===== src/rtl/fbcpu_cycle_counter.sv =====
// Up-counter with synchronous clear (priority over enable) and a flag that is
// high while the count equals TERMINAL.
module fbcpu_cycle_counter #(
    parameter int unsigned WIDTH    = 8,
    parameter int unsigned TERMINAL = 0
) (
    input  logic             clk,
    input  logic             rst_n,
    input  logic             clr_i,
    input  logic             en_i,
    output logic [WIDTH-1:0] cnt_o,
    output logic             tc_o
);

    logic [WIDTH-1:0] cnt_q, cnt_d;

    always_comb begin
        cnt_d = cnt_q;
        if (clr_i) begin
            cnt_d = '0;
        end else if (en_i) begin
            cnt_d = cnt_q + 1'b1;
        end
    end

    always_ff @(posedge clk or negedge rst_n) begin
        if (!rst_n) begin
            cnt_q <= '0;
        end else begin
            cnt_q <= cnt_d;
        end
    end

    assign cnt_o = cnt_q;
    assign tc_o  = (cnt_q == WIDTH'(TERMINAL));

endmodule


===== config.mk =====
export PLATFORM = asap7
export DESIGN_NAME = fbcpu_cycle_counter
export DESIGN_NICKNAME = d
export VERILOG_FILES = /design/src/rtl/fbcpu_cycle_counter.sv
export SDC_FILE = /design/constraint.sdc
export NUM_CORES = 1
export LEC_CHECK = 0
export BUFFER_PORTS_ARGS = -buffer_cell BUFx4_ASAP7_75t_R
export CELL_PAD_IN_SITES_DETAIL_PLACEMENT = 0
export CELL_PAD_IN_SITES_GLOBAL_PLACEMENT = 2
export CORE_MARGIN = 1.5
export CORE_UTILIZATION = 30
export CORNER = BC
export CTS_BUF_LIST = BUFx4_ASAP7_75t_R BUFx8_ASAP7_75t_R
export DETAILED_ROUTE_END_ITERATION = 16
export PLACE_DENSITY = 0.71
export SLEW_MARGIN = 25
export SYNTH_ARGS = -nofsm -noshare
export SYNTH_HDL_FRONTEND = slang
export SYNTH_SLANG_ARGS = --single-unit

===== constraint.sdc =====
# times in ps, capacitances in fF
create_clock -name clk -period 180 [get_ports clk]
set_input_delay 9 -clock clk [delete_from_list [all_inputs] [get_ports clk]]
set_output_delay 9 -clock clk [all_outputs]
set_load 0.5 [all_outputs]

===== asap7_excerpts/config.mk =====
# Excerpt of asap7/config.mk
# A value set with ?= is a default, which the design's own settings replace.
export DONT_USE_CELLS          = *x1p*_ASAP7* *xp*_ASAP7*
export DONT_USE_CELLS          += SDF* ICG*
export IO_PLACER_H             ?= M4
export IO_PLACER_V             ?= M5
export MIN_ROUTING_LAYER       ?= M2
export MIN_CLK_ROUTING_LAYER   ?= M4
export MAX_ROUTING_LAYER       ?= M7

===== asap7_excerpts/tech.lef =====
# Excerpt of asap7/lef/asap7_tech_1x_201209.lef
LAYER M2
  TYPE ROUTING ;
  DIRECTION HORIZONTAL ;
  WIDTH 0.018 ;
  PITCH 0.045 0.036 ;
END M2
LAYER M3
  TYPE ROUTING ;
  DIRECTION VERTICAL ;
  PITCH 0.036 ;
  WIDTH 0.018 ;
END M3
LAYER M4
  TYPE ROUTING ;
  DIRECTION HORIZONTAL ;
  PITCH 0.048 ;
  WIDTH 0.024 ;
END M4
LAYER M5
  TYPE ROUTING ;
  DIRECTION VERTICAL ;
  PITCH 0.048 ;
  WIDTH 0.024 ;
END M5
LAYER M6
  TYPE ROUTING ;
  DIRECTION HORIZONTAL ;
  PITCH 0.064 ;
  WIDTH 0.032 ;
END M6
LAYER M7
  TYPE ROUTING ;
  DIRECTION VERTICAL ;
  PITCH 0.064 ;
  WIDTH 0.032 ;
  TYPE ROUTING ;
  DIRECTION VERTICAL ;
END M7
# Excerpt of asap7/lef/asap7sc7p5t_28_R_1x_220121a.lef
SITE asap7sc7p5t
  CLASS CORE ;
  SIZE 0.054 BY 0.270 ;
END asap7sc7p5t

===== asap7_excerpts/setRC.tcl =====
# Excerpt of asap7/setRC.tcl
# Resistance in kohm and capacitance in fF, per um of wire. Final timing uses extracted values instead.
set_layer_rc -layer M2 -resistance 4.62311E-02 -capacitance 1.84542E-01
set_layer_rc -layer M3 -resistance 3.63251E-02 -capacitance 1.53955E-01
set_layer_rc -layer M4 -resistance 2.03083E-02 -capacitance 1.89434E-01
set_layer_rc -layer M5 -resistance 1.93005E-02 -capacitance 1.71593E-01
set_layer_rc -layer M6 -resistance 1.18619E-02 -capacitance 1.76146E-01
set_layer_rc -layer M7 -resistance 1.25311E-02 -capacitance 1.47030E-01
set_wire_rc -signal -resistance 3.23151E-02 -capacitance 1.73323E-01
set_wire_rc -clock -resistance 5.13971E-02 -capacitance 1.44549E-01

===== asap7_excerpts/cells.lib =====
/* An excerpt, not the whole library; the values are those that the flow read. It holds, for a
   selection of cell families, the type with the most instances after synthesis (run 1). It also
   covers part of the worst setup path after synthesis (run 1). Some of that path's arcs have their
   delay table, with only the index points near the path's slews and loads. The other tables are
   samples, cut to their first index points. All files have the units and conditions of the first.
   Everything else is left out. */
/* asap7/lib/NLDM/asap7sc7p5t_INVBUF_RVT_FF_nldm_220122.lib.gz */
library (asap7sc7p5t_INVBUF_RVT_FF_nldm_211120) {
  delay_model : table_lookup;
  capacitive_load_unit (1,ff);
  leakage_power_unit : "1pW";
  time_unit : "1ps";
  voltage_unit : "1V";
  nom_temperature : 0;
  nom_voltage : 0.77;
  operating_conditions (PVT_0P77V_0C) {
    process : 1;
    temperature : 0;
    voltage : 0.77;
  }
  power_lut_template (power_template_7x7_x1) {
    variable_1 : input_transition_time;
    variable_2 : total_output_net_capacitance;
  }
  cell (INVx1_ASAP7_75t_R) {
    area : 0.04374;
    leakage_power () {
      value : 32.6162;
    }
    pin (Y) {
      direction : output;
      function : "!A";
      internal_power () {
        related_pin : "A";
        rise_power (power_template_7x7_x1) {
          index_1 ("5, 10, 20");
          index_2 ("0.72, 1.44, 2.88");
          values ( \
            "0.156114, 0.160783, 0.164614", \
            "0.150311, 0.153121, 0.155965", \
            "0.152338, 0.153436, 0.154352" \
          );
        }
      }
    }
    pin (A) {
      direction : input;
      capacitance : 0.683716;
    }
  }
}
/* asap7/lib/NLDM/asap7sc7p5t_SIMPLE_RVT_FF_nldm_211120.lib.gz */
library (asap7sc7p5t_SIMPLE_RVT_FF_nldm_250407) {
  lu_table_template (delay_template_7x7) {
    variable_1 : input_net_transition;
    variable_2 : total_output_net_capacitance;
  }
  cell (AND2x4_ASAP7_75t_R) {
    area : 0.1458;
    pin (Y) {
      direction : output;
      function : "(A * B)";
      timing () {
        related_pin : "B";
        timing_sense : positive_unate;
        timing_type : combinational;
        cell_rise (delay_template_7x7) {
          index_1 ("10, 20");
          index_2 ("2.88, 5.76, 11.52");
          values ( \
            "15.5063, 17.9984, 22.314", \
            "18.0845, 20.5913, 24.9055" \
          );
        }
      }
    }
    pin (A) {
      direction : input;
      capacitance : 1.12829;
    }
    pin (B) {
      direction : input;
      capacitance : 1.0873;
    }
  }
  cell (AND3x1_ASAP7_75t_R) {
    area : 0.08748;
    cell_leakage_power : 64.4823;
    leakage_power () {
      value : 64.4823;
    }
    pin (Y) {
      direction : output;
      function : "(A * B * C)";
    }
    pin (A) {
      direction : input;
      capacitance : 0.653322;
    }
    pin (B) {
      direction : input;
      capacitance : 0.612447;
    }
    pin (C) {
      direction : input;
      capacitance : 0.645417;
    }
  }
  cell (OR4x2_ASAP7_75t_R) {
    area : 0.11664;
    cell_leakage_power : 113.027;
    leakage_power () {
      value : 113.027;
    }
    pin (Y) {
      direction : output;
      function : "(A) + (B) + (C) + (D)";
      timing () {
        related_pin : "B";
        timing_sense : positive_unate;
        timing_type : combinational;
        cell_fall (delay_template_7x7) {
          index_1 ("20, 40");
          index_2 ("2.88, 5.76");
          values ( \
            "36.2135, 41.4584", \
            "40.6596, 45.8911" \
          );
        }
      }
    }
    pin (A) {
      direction : input;
      capacitance : 0.656953;
    }
    pin (B) {
      direction : input;
      capacitance : 0.61397;
    }
    pin (C) {
      direction : input;
      capacitance : 0.611683;
    }
    pin (D) {
      direction : input;
      capacitance : 0.629715;
    }
  }
  cell (XNOR2x1_ASAP7_75t_R) {
    area : 0.17496;
    pin (Y) {
      direction : output;
      function : "(A * B) + (!A * !B)";
      timing () {
        related_pin : "B";
        timing_sense : non_unate;
        timing_type : combinational;
        cell_rise (delay_template_7x7) {
          index_1 ("10, 20, 40");
          index_2 ("0.72, 1.44, 2.88");
          values ( \
            "8.69749, 10.626, 14.3929", \
            "10.4827, 12.7339, 16.782", \
            "13.1471, 15.8437, 20.5617" \
          );
        }
      }
    }
    pin (A) {
      direction : input;
      capacitance : 1.68122;
    }
    pin (B) {
      direction : input;
      capacitance : 1.69924;
    }
  }
}
/* asap7/lib/NLDM/asap7sc7p5t_SEQ_RVT_FF_nldm_220123.lib */
library (asap7sc7p5t_SEQ_RVT_FF_nldm_220123) {
  lu_table_template (delay_template_7x7) {
    variable_1 : input_net_transition;
    variable_2 : total_output_net_capacitance;
  }
  power_lut_template (passive_power_template_7x1) {
    variable_1 : input_transition_time;
  }
  cell (DFFASRHQNx1_ASAP7_75t_R) {
    area : 0.37908;
    leakage_power () {
      value : 190.671;
    }
    pin (QN) {
      direction : output;
      function : "IQN";
      timing () {
        related_pin : "CLK";
        timing_sense : non_unate;
        timing_type : rising_edge;
        cell_fall (delay_template_7x7) {
          index_1 ("5, 10, 20");
          index_2 ("2.88, 5.76, 11.52");
          values ( \
            "46.7566, 56.3899, 71.9257", \
            "48.2945, 57.9249, 73.4601", \
            "51.0991, 60.73, 76.2625" \
          );
        }
      }
    }
    pin (CLK) {
      direction : input;
      capacitance : 0.503152;
      internal_power () {
        when : "(!D * !RESETN * !SETN * !QN)";
        rise_power (passive_power_template_7x1) {
          index_1 ("5, 10");
          values ( \
            "0.3345, 0.32966" \
          );
        }
      }
    }
    pin (D) {
      direction : input;
      capacitance : 0.623429;
    }
    pin (RESETN) {
      direction : input;
      capacitance : 0.802909;
    }
    pin (SETN) {
      direction : input;
      capacitance : 1.16446;
    }
    ff (IQN,IQNN) {
      clear : "!SETN";
      clocked_on : "CLK";
      next_state : "!D";
      preset : "!RESETN";
    }
  }
}

Word-level counts from Yosys, hierarchy flattened
Cells that the tools add are included.
{ "word_totals": {"reg_bits": 8, "out_inout_bits": 9, "inputBits": 4, "wordCells": 6} }
{ "op_classes": {"n_addsub": 1, "reduce_logical": 2, "muxes": 2} }
{ "ops": {"columns": ["cell", "n"], "rows": [
  ["$mux 8", 2],
  ["$add 8x1->8 const B", 1],
  ["$logic_not 8->1", 1],
  ["$reduce_bool 2->1", 1]
]} }

Logic depth before layout (Yosys ltp)
Gate-level depths: netlist (run 1).
{ "depth": {"depth_word": 3, "depth_mapped": 4, "ltp_nobuf": 4} }

Worst setup path after synthesis (run 1)
OpenSTA, ideal clock, no wires.
{ "synth_timing": {"path_type": "register to register", "start": "reg cnt_q[0], in the netlist cnt_o[0]", "end": "reg cnt_q[7], in the netlist cnt_o[7]", "path_stages_with_launch": 5, "arrival_time_ps": 153.8, "path_buffers": 0, "required_time_ps": 165.4, "setup_time_ps": 14.6, "synth_period_minus_slack_ps": 168.4, "setup_slack_ps": 11.6, "cell_sequence": "DFFASRHQNx1 OR4x2 OR5x1 XNOR2x1 AND2x4"} }
{ "synth_via": {"elab_chain_len": 3} }
{ "synth_rtl": {"columns": ["item", "line_no", "source"], "rows": [
  ["from (decl)", "15", "logic [WIDTH-1:0] cnt_q, cnt_d;"],
  ["from (signal assigned)", "30", "cnt_q <= cnt_d;"],
  ["$add 8x1->8", "22", "cnt_d = cnt_q + 1'b1;"],
  ["$mux 8", "21", "end else if (en_i) begin"],
  ["$mux 8", "19", "if (clr_i) begin"]
]} }
No other way between the ends. The select of a mux whose other input is x is not followed.
A chain may end at the register's enable or synchronous reset.

Final worst setup path (run 1)
{ "layout_timing": {"start": "reg cnt_q[0], in the netlist cnt_o[0]", "end": "out tc_o"} }
{ "layout_via": {"elab_chain_len": 1} }
{ "layout_rtl": {"columns": ["item", "line_no", "source"], "rows": [
  ["$logic_not 8->1", "35", "assign tc_o = (cnt_q == WIDTH'(TERMINAL));"],
  ["to (decl)", "12", "output logic tc_o"]
]} }
No other way between the ends.

Use of the excerpt's cells after synthesis (run 1)
{ "synth_cells_by_type": {"columns": ["cell", "n", "total_area_um2"], "rows": [
  ["INVx1", 10, 0.437],
  ["DFFASRHQNx1", 8, 3.033],
  ["AND3x1", 4, 0.350],
  ["OR4x2", 3, 0.350],
  ["XNOR2x1", 2, 0.350],
  ["AND2x4", 1, 0.146],
  ["other types (12)", 16, 1.575],
  ["total", 44, 6.240]
]} }

Worst setup path after synthesis (run 1), arc by arc
OpenSTA, ideal clock, no wires.
{ "synth_launch": {"path_type": "register to register", "launch_clock_arrival_ps": 0.0} }
{ "synth_path_arcs": {"columns": ["cell", "arc", "edge_in_out", "input_slew_ps", "fanout", "load_fF", "cell_delay_ps"], "rows": [
  ["DFFASRHQNx1", "CLK->QN", "rise->fall", 0.0, 6, 4.29, 49.9],
  ["OR4x2", "B->Y", "fall->fall", 33.5, 5, 3.58, 40.5],
  ["OR5x1", "E->Y", "fall->fall", 17.9, 1, 1.70, 37.6],
  ["XNOR2x1", "B->Y", "fall->rise", 16.9, 1, 1.09, 11.0],
  ["AND2x4", "B->Y", "rise->rise", 14.8, 1, 0.62, 14.8]
]} }
{ "synth_capture": {"arrival_time_ps": 153.8, "required_time_ps": 165.4, "setup_slack_ps": 11.6} }

==> flow_summary.json, run 1 <==
{
  "status": "finished, final reports clean",
  "p_per_area_nw_per_um2": 13700,
  "r2r_slack_ps": 10,
  "setup_viol": 0,
  "drt_pass1_iterations": 2,
  "vdd_drop_max_mv": 2.87,
  "ys.warnings.count": 1,
  "largest_register_ffs": 8,
  "tritoncts": "built",
  "timing.critical_path.to_type": "output pin",
  "max_freq_mhz": 5670,
  "skew_ps": 0.717,
  "die_y_um": 7.56,
  "clockRootBuffer": "BUFx4",
  "critPathRequiredTime_ps": 171,
  "rsz0062_at_grt": "no",
  "synthFlopType": "DFFASRHQNx1",
  "dieArea_um2": 57.2,
  "cp_max_fo": 5,
  "pin_count": 13,
  "timing.rr.start": "cnt_o[1]$_DFFE_PN0P_",
  "fin_crit_sh_pct": 98.0,
  "grt_pass1_wl_um": 212,
  "synth_cell_types": 18,
  "drt_iter0_markers": 6,
  "drtAntennaViolNets": 0,
  "cts_htree_levels": 1,
  "avgSynthCellArea_um2": 0.142,
  "timing.final.hold_violations": 0,
  "clk_path_buf_depth": 2,
  "fin_nets": 79,
  "insertedDiodeCount": 0,
  "leakage_nw": 5.16,
  "area_delta_synth_final_pct": 53.5,
  "cts_buffers": 3,
  "rows": 16,
  "totalNegativeSetupSlack_ps": 0,
  "min-delay-start": "en_i",
  "yosysTopAreaCell": "DFFASRHQNx1",
  "io_buffer_count": 12,
  "synth_area_leaders": "DFFASRHQNx1 49%, INVx1 7.0%, AND3x1 5.6%, OR4x2 5.6%, XNOR2x1 5.6%",
  "grt_max_degree": 9,
  "synth_area_um2": 6.24,
  "wl_per_cell_um": 1.15,
  "cp-start-kind": "flip-flop",
  "final-max-slew-violation-count": 0,
  "clock-sinks": 8,
  "worstSetupStartpoint": "cnt_o[0]$_DFFE_PN0P_",
  "fin_crit_ps": 176,
  "cts.clk_slew.worst_paths_ps": 9,
  "initial_utilization_pct": 31.8,
  "insertion_delay_ps": 34,
  "grt.total_usage_pct": 2.89,
  "relSlewSlack_pct": 86.3,
  "ys_seq_area_share_pct": 48.6,
  "ys_ff_latch": 8,
  "die_w_um": 7.56,
  "dp_hpwl_um": 101,
  "syn_inst": 44,
  "holdWs_ps": 6.17,
  "synthArstFlopShare_pct": 100,
  "worstSetupPathType": "flip-flop to output pin",
  "maxCapViolCount": 0,
  "fillers": 128,
  "core-area_um2": 19.6,
  "wl_um": 121,
  "drc_errors": 0,
  "grt_overflow_total": 0,
  "via_per_inst": 4.64,
  "grt_pass1_vias": 467,
  "hold_path.class": "input port to flip-flop",
  "gp_routability_congestion": 0.503,
  "synth_most_common_cell": "INVx1",
  "synth_commonest_cells": "10 x INVx1, 8 x DFFASRHQNx1, 4 x AND3x1",
  "via_count": 487,
  "layout-drive-gt1-share_pct": 42.5,
  "worstPathArrival_ps": 167,
  "synth_top_area_share_pct": 48.6,
  "worstMarginPinSlew_ps": 43.7
}
-- cell usage in the layout, fill, tap and decap left out, drive strengths merged --
master,synthesis,final
BUF,0,22
INV,10,10
DFFASRHQN,8,8
TIEHI,1,8
AND3,4,4
OR4,3,3
NAND2,3,3
AND2,3,3
XNOR2,3,3
OR3,2,2
AND4,1,1
AND5,1,1
OA211,1,1
AO21,1,1
OR5,1,1
NOR2,1,1
OAI21,1,1
-- repair_timing --
item / 4_1_cts / 5_1_grt
hold buffers: 3 / 0
gates resized for setup: 0 / 0
setup endpoints to repair: 0 / 1
setup buffers: 0 / 1
hold endpoints to repair: 8 / 0
-- per-layer routing --
layer  global-route usage (%)  wire, µm
M4                       1.28        13
M6                          0         0
M5                       2.17        11
M2                       5.77        48
M7                          0         0
M3                       5.14        48
-- final timing paths --
check	to	cells past startpoint
setup reg to reg	cnt_o[7]$_DFFE_PN0P_	4
min in group asynchronous	cnt_o[1]$_DFFE_PN0P_	4
hold / removal	cnt_o[1]$_DFFE_PN0P_	3
hold reg to reg	cnt_o[5]$_DFFE_PN0P_	2
setup / recovery	tc_o	4
max in group asynchronous	cnt_o[7]$_DFFE_PN0P_	4
-- stage by stage --
step	util, %	instances	setup WS [ps]	area (µm²)	total power [mW]
final	48.9	105	3.66	9.58	0.131
after global routing	48.9	105	0.0293	9.58	0.136
after CTS	48.9	105	2.25	9.58	0.132
after detailed placement	46.2	99	21.7	9.05	0.0696
after global placement	46.2	99	20.5	9.05	0.0699
after floorplan	-	51	11.6	6.55	0.0564
-- critical path, stage by stage, from the launching register on --
cell         delay, ps
DFFASRHQNx1         42
BUFx3               18
AND4x2              25
AND5x1              30
BUFx4               18
-- layout make-up --
cell class              instances  area (µm²)  share of cell area, %
flip-flops and latches          8        3.03                   31.7
multi-input cells              25        2.73                   28.5
repair buffers                 19        1.79                   18.7
well taps                      32       0.933                   9.74
inverters                      10       0.437                   4.57
tie cells                       8       0.350                   3.65
clock buffers                   3       0.306                   3.20
-- cells by family (layout without fill, tap and decap cells) --
| logic type | count (synthesis) | count (layout) | share of synthesized area, % |
|---|---|---|---|
| xor+xnor | 3 | 3 | 8.18 |
| other cells | 1 | 8 | 0.701 |
| simple gates | 19 | 19 | 30.4 |
| compound gates | 3 | 3 | 5.14 |
| buf+inv | 10 | 32 | 7.01 |
| flops | 8 | 8 | 48.6 |
-- where the power goes --
part	switching (mW)	internal (mW)	leakage, nW
Combinational	0.0111	0.0159	4.12
Clock	0.0219	0.0396	0.228
Sequential	0.00140	0.0408	0.810
Total	0.0344	0.0964	5.16
Power figures use the tool's default switching activity.
==> inputs of run 2 (changes only) <==
- ABC_AREA: not set -> 1
- CORE_ASPECT_RATIO: not set -> 0.9
- CORE_UTILIZATION: 30 -> 36
- PLACE_DENSITY: 0.71 -> 0.8
==> run 2 against run 1 <==
First-iteration DRC count rose by 50%. Core utilization rose by 7.1 points. Combinational power shrank 6%. Critical path depth unchanged. Power barely moved. Synthesized area up 23%. Count of clock-buffer cells in the layout unchanged. Worst hold slack gained 3.1 ps. Critical endpoint unchanged.
==> flow_summary.json, run 2 <==
{
  "dieArea_um2": 58.0,
  "synth_area_leaders": "DFFASRHQNx1 40%, NAND3x2 7.6%, NOR2x2 7.6%, INVx1 6.3%, NAND2x1 4.6%",
  "final_cell_mix": "15 x BUFx4, 11 x INVx1, 8 x DFFASRHQNx1, 8 x TIEHIx1, 6 x BUFx2",
  "hold_path.class": "input port to flip-flop",
  "synth_top_area_share_pct": 39.6,
  "finalPower_mw": 0.131,
  "ys_ff_latch": 8,
  "vdd_drop_max_mv": 2.77,
  "worstMarginPinSlew_ps": 40.8,
  "via_count": 527,
  "status": "finished, final reports clean",
  "syn_inst": 54,
  "final_common_cell": "BUFx4",
  "ys.warnings.count": 1,
  "wl_m4_um": 11,
  "fin_crit_ps": 160,
  "synth_area_um2": 7.65,
  "clockRootBuffer": "BUFx4",
  "grt_pass1_wl_um": 229,
  "worstSetupPathType": "flip-flop to output pin",
  "io_buffer_count": 12,
  "final-max-slew-violation-count": 0,
  "fillers": 134,
  "fin_nets": 89,
  "fin_crit_sh_pct": 88.9,
  "insertion_delay_ps": 34,
  "max_freq_mhz": 6250,
  "timing.critical_path.to_type": "output pin",
  "initial_utilization_pct": 39.3,
  "placed_cell_area_um2": 10.1,
  "setup_viol": 0,
  "worstPathArrival_ps": 151,
  "drc_errors": 0,
  "synth_most_common_cell": "INVx1",
  "finish.utilization_pct": 56.0,
  "die_w_um": 7.86,
  "die_y_um": 7.37,
  "gp_routability_congestion": 0.486,
  "via_per_inst": 4.66,
  "grt_max_degree": 9,
  "regArea_um2": 3.03,
  "dp_hpwl_um": 115,
  "synthFlopType": "DFFASRHQNx1",
  "top_layer": "M5",
  "multi_input_area_um2": 3.88,
  "cts_buffers": 3,
  "ys_seq_area_share_pct": 39.6,
  "yosysTopAreaCell": "DFFASRHQNx1",
  "rsz0062_at_grt": "no",
  "grt_pass1_vias": 529,
  "wl_per_cell_um": 1.21,
  "drt_pass1_iterations": 2,
  "critPathRequiredTime_ps": 171,
  "cts_htree_levels": 1,
  "drtAntennaViolNets": 0,
  "synthArstFlopShare_pct": 100,
  "rows": 15,
  "totalNegativeSetupSlack_ps": 0,
  "cts_setup_buffers": 0,
  "leakage_nw": 5.29,
  "timing.final.hold_violations": 0,
  "grt_overflow_total": 0,
  "largest_register_ffs": 8,
  "synth_cell_types": 21,
  "layout-drive-gt1-share_pct": 41.0,
  "relSlewSlack_pct": 87.3,
  "core-area_um2": 19.5,
  "final_area_um2": 10.9,
  "drt_iter0_markers": 9,
  "clock-sinks": 8,
  "pin_count": 13,
  "cp-start-kind": "flip-flop",
  "clk_path_buf_depth": 2,
  "skew_ps": 0.726,
  "wl_m2_um": 58,
  "maxCapViolCount": 0,
  "p_per_area_nw_per_um2": 12000,
  "insertedDiodeCount": 0,
  "wl_um": 137,
  "placed_cells": 104,
  "route.m3.wl_um": 58,
  "synth_commonest_cells": "11 x INVx1, 8 x DFFASRHQNx1, 4 x NAND2x1, 4 x NOR2x2",
  "tritoncts": "built",
  "cts.clk_slew.worst_paths_ps": 10,
  "area_delta_synth_final_pct": 42.3,
  "grt.total_usage_pct": 3.26,
  "cp_max_fo": 4,
  "fin_cells": 113,
  "avgSynthCellArea_um2": 0.142
}
[run 2: cell families (layout without fill, tap and decap cells)]
group,count (synthesis),count (layout),share of synthesized area [%]
buffers and inverters,14,36,9.14
and+or+nand+nor,22,22,37.5
other,1,8,0.571
DFF,8,8,39.6
AOI/OAI and AO/OA,9,9,13.1
[run 2: through the flow]
step / hold slack [ps] / worst slack [ps]
after floorplan: -7.90 / 43.5
after global placement: 15.0 / 39.9
after detailed placement: 15.1 / 36.8
after CTS: 8.73 / 18.9
after global routing: 10.2 / 17.1
final: 9.31 / 20.0
[run 2: critical path: stages, from the launching register on]
cell         delay [ps]
DFFASRHQNx1          43
BUFx3                19
AND4x1               22
AND2x2               15
BUFx4                16
[run 2: final cells by class]
type / count / share of cell area (%)
clock buffers: 3 / 2.81
inverters: 14 / 6.43
multi-input cells: 31 / 35.6
flip-flops and latches: 8 / 27.8
well taps: 30 / 8.03
tie cells: 8 / 3.21
repair buffers: 19 / 16.1
[run 2: routing by layer]
metal	vias up	track usage, %
M7	-	0
M6	0	0
M5	0	2.14
M4	10	1.02
M3	22	6.02
M2	279	6.88
M1	216	-
[run 2: report_power, final]
group          switching, mW  internal, mW  total [mW]
clock                 0.0226        0.0396      0.0623
combinational         0.0123        0.0131      0.0254
sequential           0.00242        0.0406      0.0431
total                 0.0374        0.0933       0.131
[run 2: final timing paths]
| kind | from | endpoint | slack, ps | cells past startpoint |
|---|---|---|---|---|
| setup / recovery | cnt_o[4]$_DFFE_PN0P_ | tc_o | 20 | 4 |
| hold / removal | en_i | cnt_o[0]$_DFFE_PN0P_ | 9 | 4 |
| setup reg to reg | cnt_o[0]$_DFFE_PN0P_ | cnt_o[6]$_DFFE_PN0P_ | 35 | 4 |
| hold reg to reg | cnt_o[5]$_DFFE_PN0P_ | cnt_o[5]$_DFFE_PN0P_ | 46 | 1 |
| max in group asynchronous | rst_n | cnt_o[4]$_DFFE_PN0P_ | 158 | 4 |
| min in group asynchronous | rst_n | cnt_o[7]$_DFFE_PN0P_ | 12 | 4 |
[run 2: repair_timing]
item                      in CTS  in global routing
hold buffers                   6                  0
gates resized for setup        0                  0
hold endpoints to repair      11                  0
==> inputs of run 3 (changes only) <==
==> constraint.sdc (replaced) <==
# times in ps, capacitances in fF
create_clock -name clk -period 180 [get_ports clk]
set_input_delay 18 -clock clk [delete_from_list [all_inputs] [get_ports clk]]
set_output_delay 18 -clock clk [all_outputs]
set_load 0.5 [all_outputs]
==> run 3 against run 2 <==
Register-to-register slack improved by 2 ps. First-iteration DRC count rose by 11%. Cell area fell by 2.8%. Global-route usage rose by 0.076 points. Count of clock-buffer cells in the layout did not move. Non-clock buffer count fell by 4. Combinational power fell by 6%. Worst hold slack got worse by 2.2 ps. Sequential power barely moved. Sequential cell count did not move. Critical path depth fell by 1.
==> flow_summary.json, run 3 (synthesis gave the netlist of run 2 again) <==
{
  "relSlewSlack_pct": 86.2,
  "initial_utilization_pct": 39.3,
  "sequentialPowerShare_pct": 33.0,
  "area_delta_synth_final_pct": 38.3,
  "regArea_um2": 3.03,
  "cts.clk_slew.worst_paths_ps": 10,
  "grt_pass1_vias": 500,
  "worstSetupPathType": "flip-flop to output pin",
  "worstRegToRegCells": 4,
  "grt_overflow_total": 0,
  "setup_ws_ps": 11.2,
  "status": "finished, final reports clean",
  "min-delay-start": "en_i",
  "rows": 15,
  "fin_cells": 109,
  "dieArea_um2": 58.0,
  "r2r_slack_ps": 37,
  "final_cell_mix": "15 x BUFx4, 11 x INVx1, 8 x DFFASRHQNx1, 8 x TIEHIx1",
  "cts_buffers": 3,
  "die_y_um": 7.37,
  "dp_hpwl_um": 111,
  "p_sw_share_pct": 29.3,
  "max_freq_mhz": 5930,
  "vdd_drop_max_mv": 2.42,
  "p_clk_share_pct": 48.6,
  "min_to": "cnt_o[0]$_DFFE_PN0P_",
  "rsz0062_at_grt": "no",
  "multi_input_area_um2": 3.88,
  "largest_register_ffs": 8,
  "cts_htree_levels": 1,
  "clock-sinks": 8,
  "fillers": 113,
  "p_int_mw": 0.0923,
  "fin_crit_sh_pct": 93.8,
  "totalNegativeSetupSlack_ps": 0,
  "critPathRequiredTime_ps": 162,
  "fin_crit_ps": 169,
  "placed_cells": 103,
  "insertion_delay_ps": 34,
  "grt.total_usage_pct": 3.34,
  "skew_ps": 0.842,
  "maxCapViolCount": 0,
  "insertedDiodeCount": 0,
  "r2r_end": "cnt_o[6]$_DFFE_PN0P_",
  "drt_iter0_markers": 10,
  "drt_pass1_iterations": 2,
  "switchingPower_mw": 0.0382,
  "final_common_cell": "BUFx4",
  "timing.rr.start": "cnt_o[0]$_DFFE_PN0P_",
  "pin_count": 13,
  "via_per_inst": 4.63,
  "leakage_nw": 5.01,
  "core-area_um2": 19.5,
  "layout-drive-gt1-share_pct": 38.0,
  "wl_per_cell_um": 1.22,
  "grt_max_degree": 9,
  "ctsResizeCount": 0,
  "die_w_um": 7.86,
  "cp-start-kind": "flip-flop",
  "pre_cts_ws_ps": 38.9,
  "tritoncts": "built",
  "clockRootBuffer": "BUFx4",
  "grt_pass1_wl_um": 230,
  "timing.final.hold_violations": 0,
  "hold_depth": 3,
  "clk_path_buf_depth": 2,
  "via_count": 505,
  "gp_routability_congestion": 0.485,
  "worstMarginPinSlew_ps": 44.1,
  "cp_max_fo": 5,
  "setup_viol": 0,
  "drtAntennaViolNets": 0,
  "worstPathArrival_ps": 151,
  "wl_um": 133,
  "fin_nets": 85,
  "drc_errors": 0,
  "timing.critical_path.to_type": "output pin",
  "pwr-share-comb_pct": 18.4,
  "final-max-slew-violation-count": 0,
  "io_buffer_count": 12,
  "p_per_area_nw_per_um2": 12300,
  "hold_path.class": "input port to flip-flop"
}
[run 3: cell types whose count changed in the layout (fill, tap and decap cells not counted)]
cell,previous run,this run
BUFx2,6,3
BUFx3,1,0
[run 3: metal layers]
layer  track usage [%]  vias to the layer above  wire (µm)  part of all wire [%]
M1                   -                      208          -                     -
M4                1.09                       11         10                   7.5
M5                2.44                        0          9                   6.8
M7                   0                        -          0                     0
M6                   0                        0          0                     0
M3                5.05                       23         54                    41
M2                8.04                      263         58                    44
[run 3: area by class of cell]
| class | instances | share of cell area [%] |
|---|---|---|
| tie cells | 8 | 3.31 |
| multi-input cells | 31 | 36.6 |
| inverters | 14 | 6.61 |
| flip-flops and latches | 8 | 28.7 |
| well taps | 30 | 8.26 |
| repair buffers | 15 | 13.6 |
| clock buffers | 3 | 2.89 |
[run 3: power groups by stage]
stage | Clock (mW) | Combinational, mW | Sequential [mW]
finish | 0.0635 | 0.0240 | 0.0430
CTS | 0.0642 | 0.0243 | 0.0430
global route | 0.0676 | 0.0253 | 0.0431
global placement | 0 | 0.0230 | 0.0438
floorplan | 0 | 0.0125 | 0.0436
detailed placement | 0 | 0.0228 | 0.0438
[run 3: repair_timing]
action | 4_1_cts | 5_1_grt
endpoints found under the hold margin | 9 | 0
setup buffers | 0 | 0
hold buffers | 3 | 0
[run 3: worst max path at each step]
stage | start | endpoint | slack (ps) | cells past startpoint
after global placement | cnt_o[4]$_DFFE_PN0P_ | cnt_o[6]$_DFFE_PN0P_ | 40 | 4
after global routing | cnt_o[4]$_DFFE_PN0P_ | tc_o | 8 | 3
after floorplan | cnt_o[0]$_DFFE_PN0P_ | cnt_o[6]$_DFFE_PN0P_ | 43 | 4
after CTS | cnt_o[4]$_DFFE_PN0P_ | tc_o | 10 | 3
final | cnt_o[4]$_DFFE_PN0P_ | tc_o | 11 | 3
after detailed placement | cnt_o[0]$_DFFE_PN0P_ | cnt_o[6]$_DFFE_PN0P_ | 39 | 4
[run 3: metrics by stage]
stage               area, µm²  utilization [%]  power, mW  hold WS [ps]
floorplan                7.96                -     0.0561          1.10
global placement         10.1             51.7     0.0668          24.2
detailed placement       10.1             51.7     0.0667          24.4
CTS                      10.6             54.4      0.132          6.66
global route             10.6             54.4      0.136          7.54
finish                   10.6             54.4      0.131          7.15
[run 3: worst max-delay path, stage by stage (launching register included)]
cell and delay [ps]:
DFFASRHQNx1 57, AND4x1 27, AND2x2 15, BUFx4 16
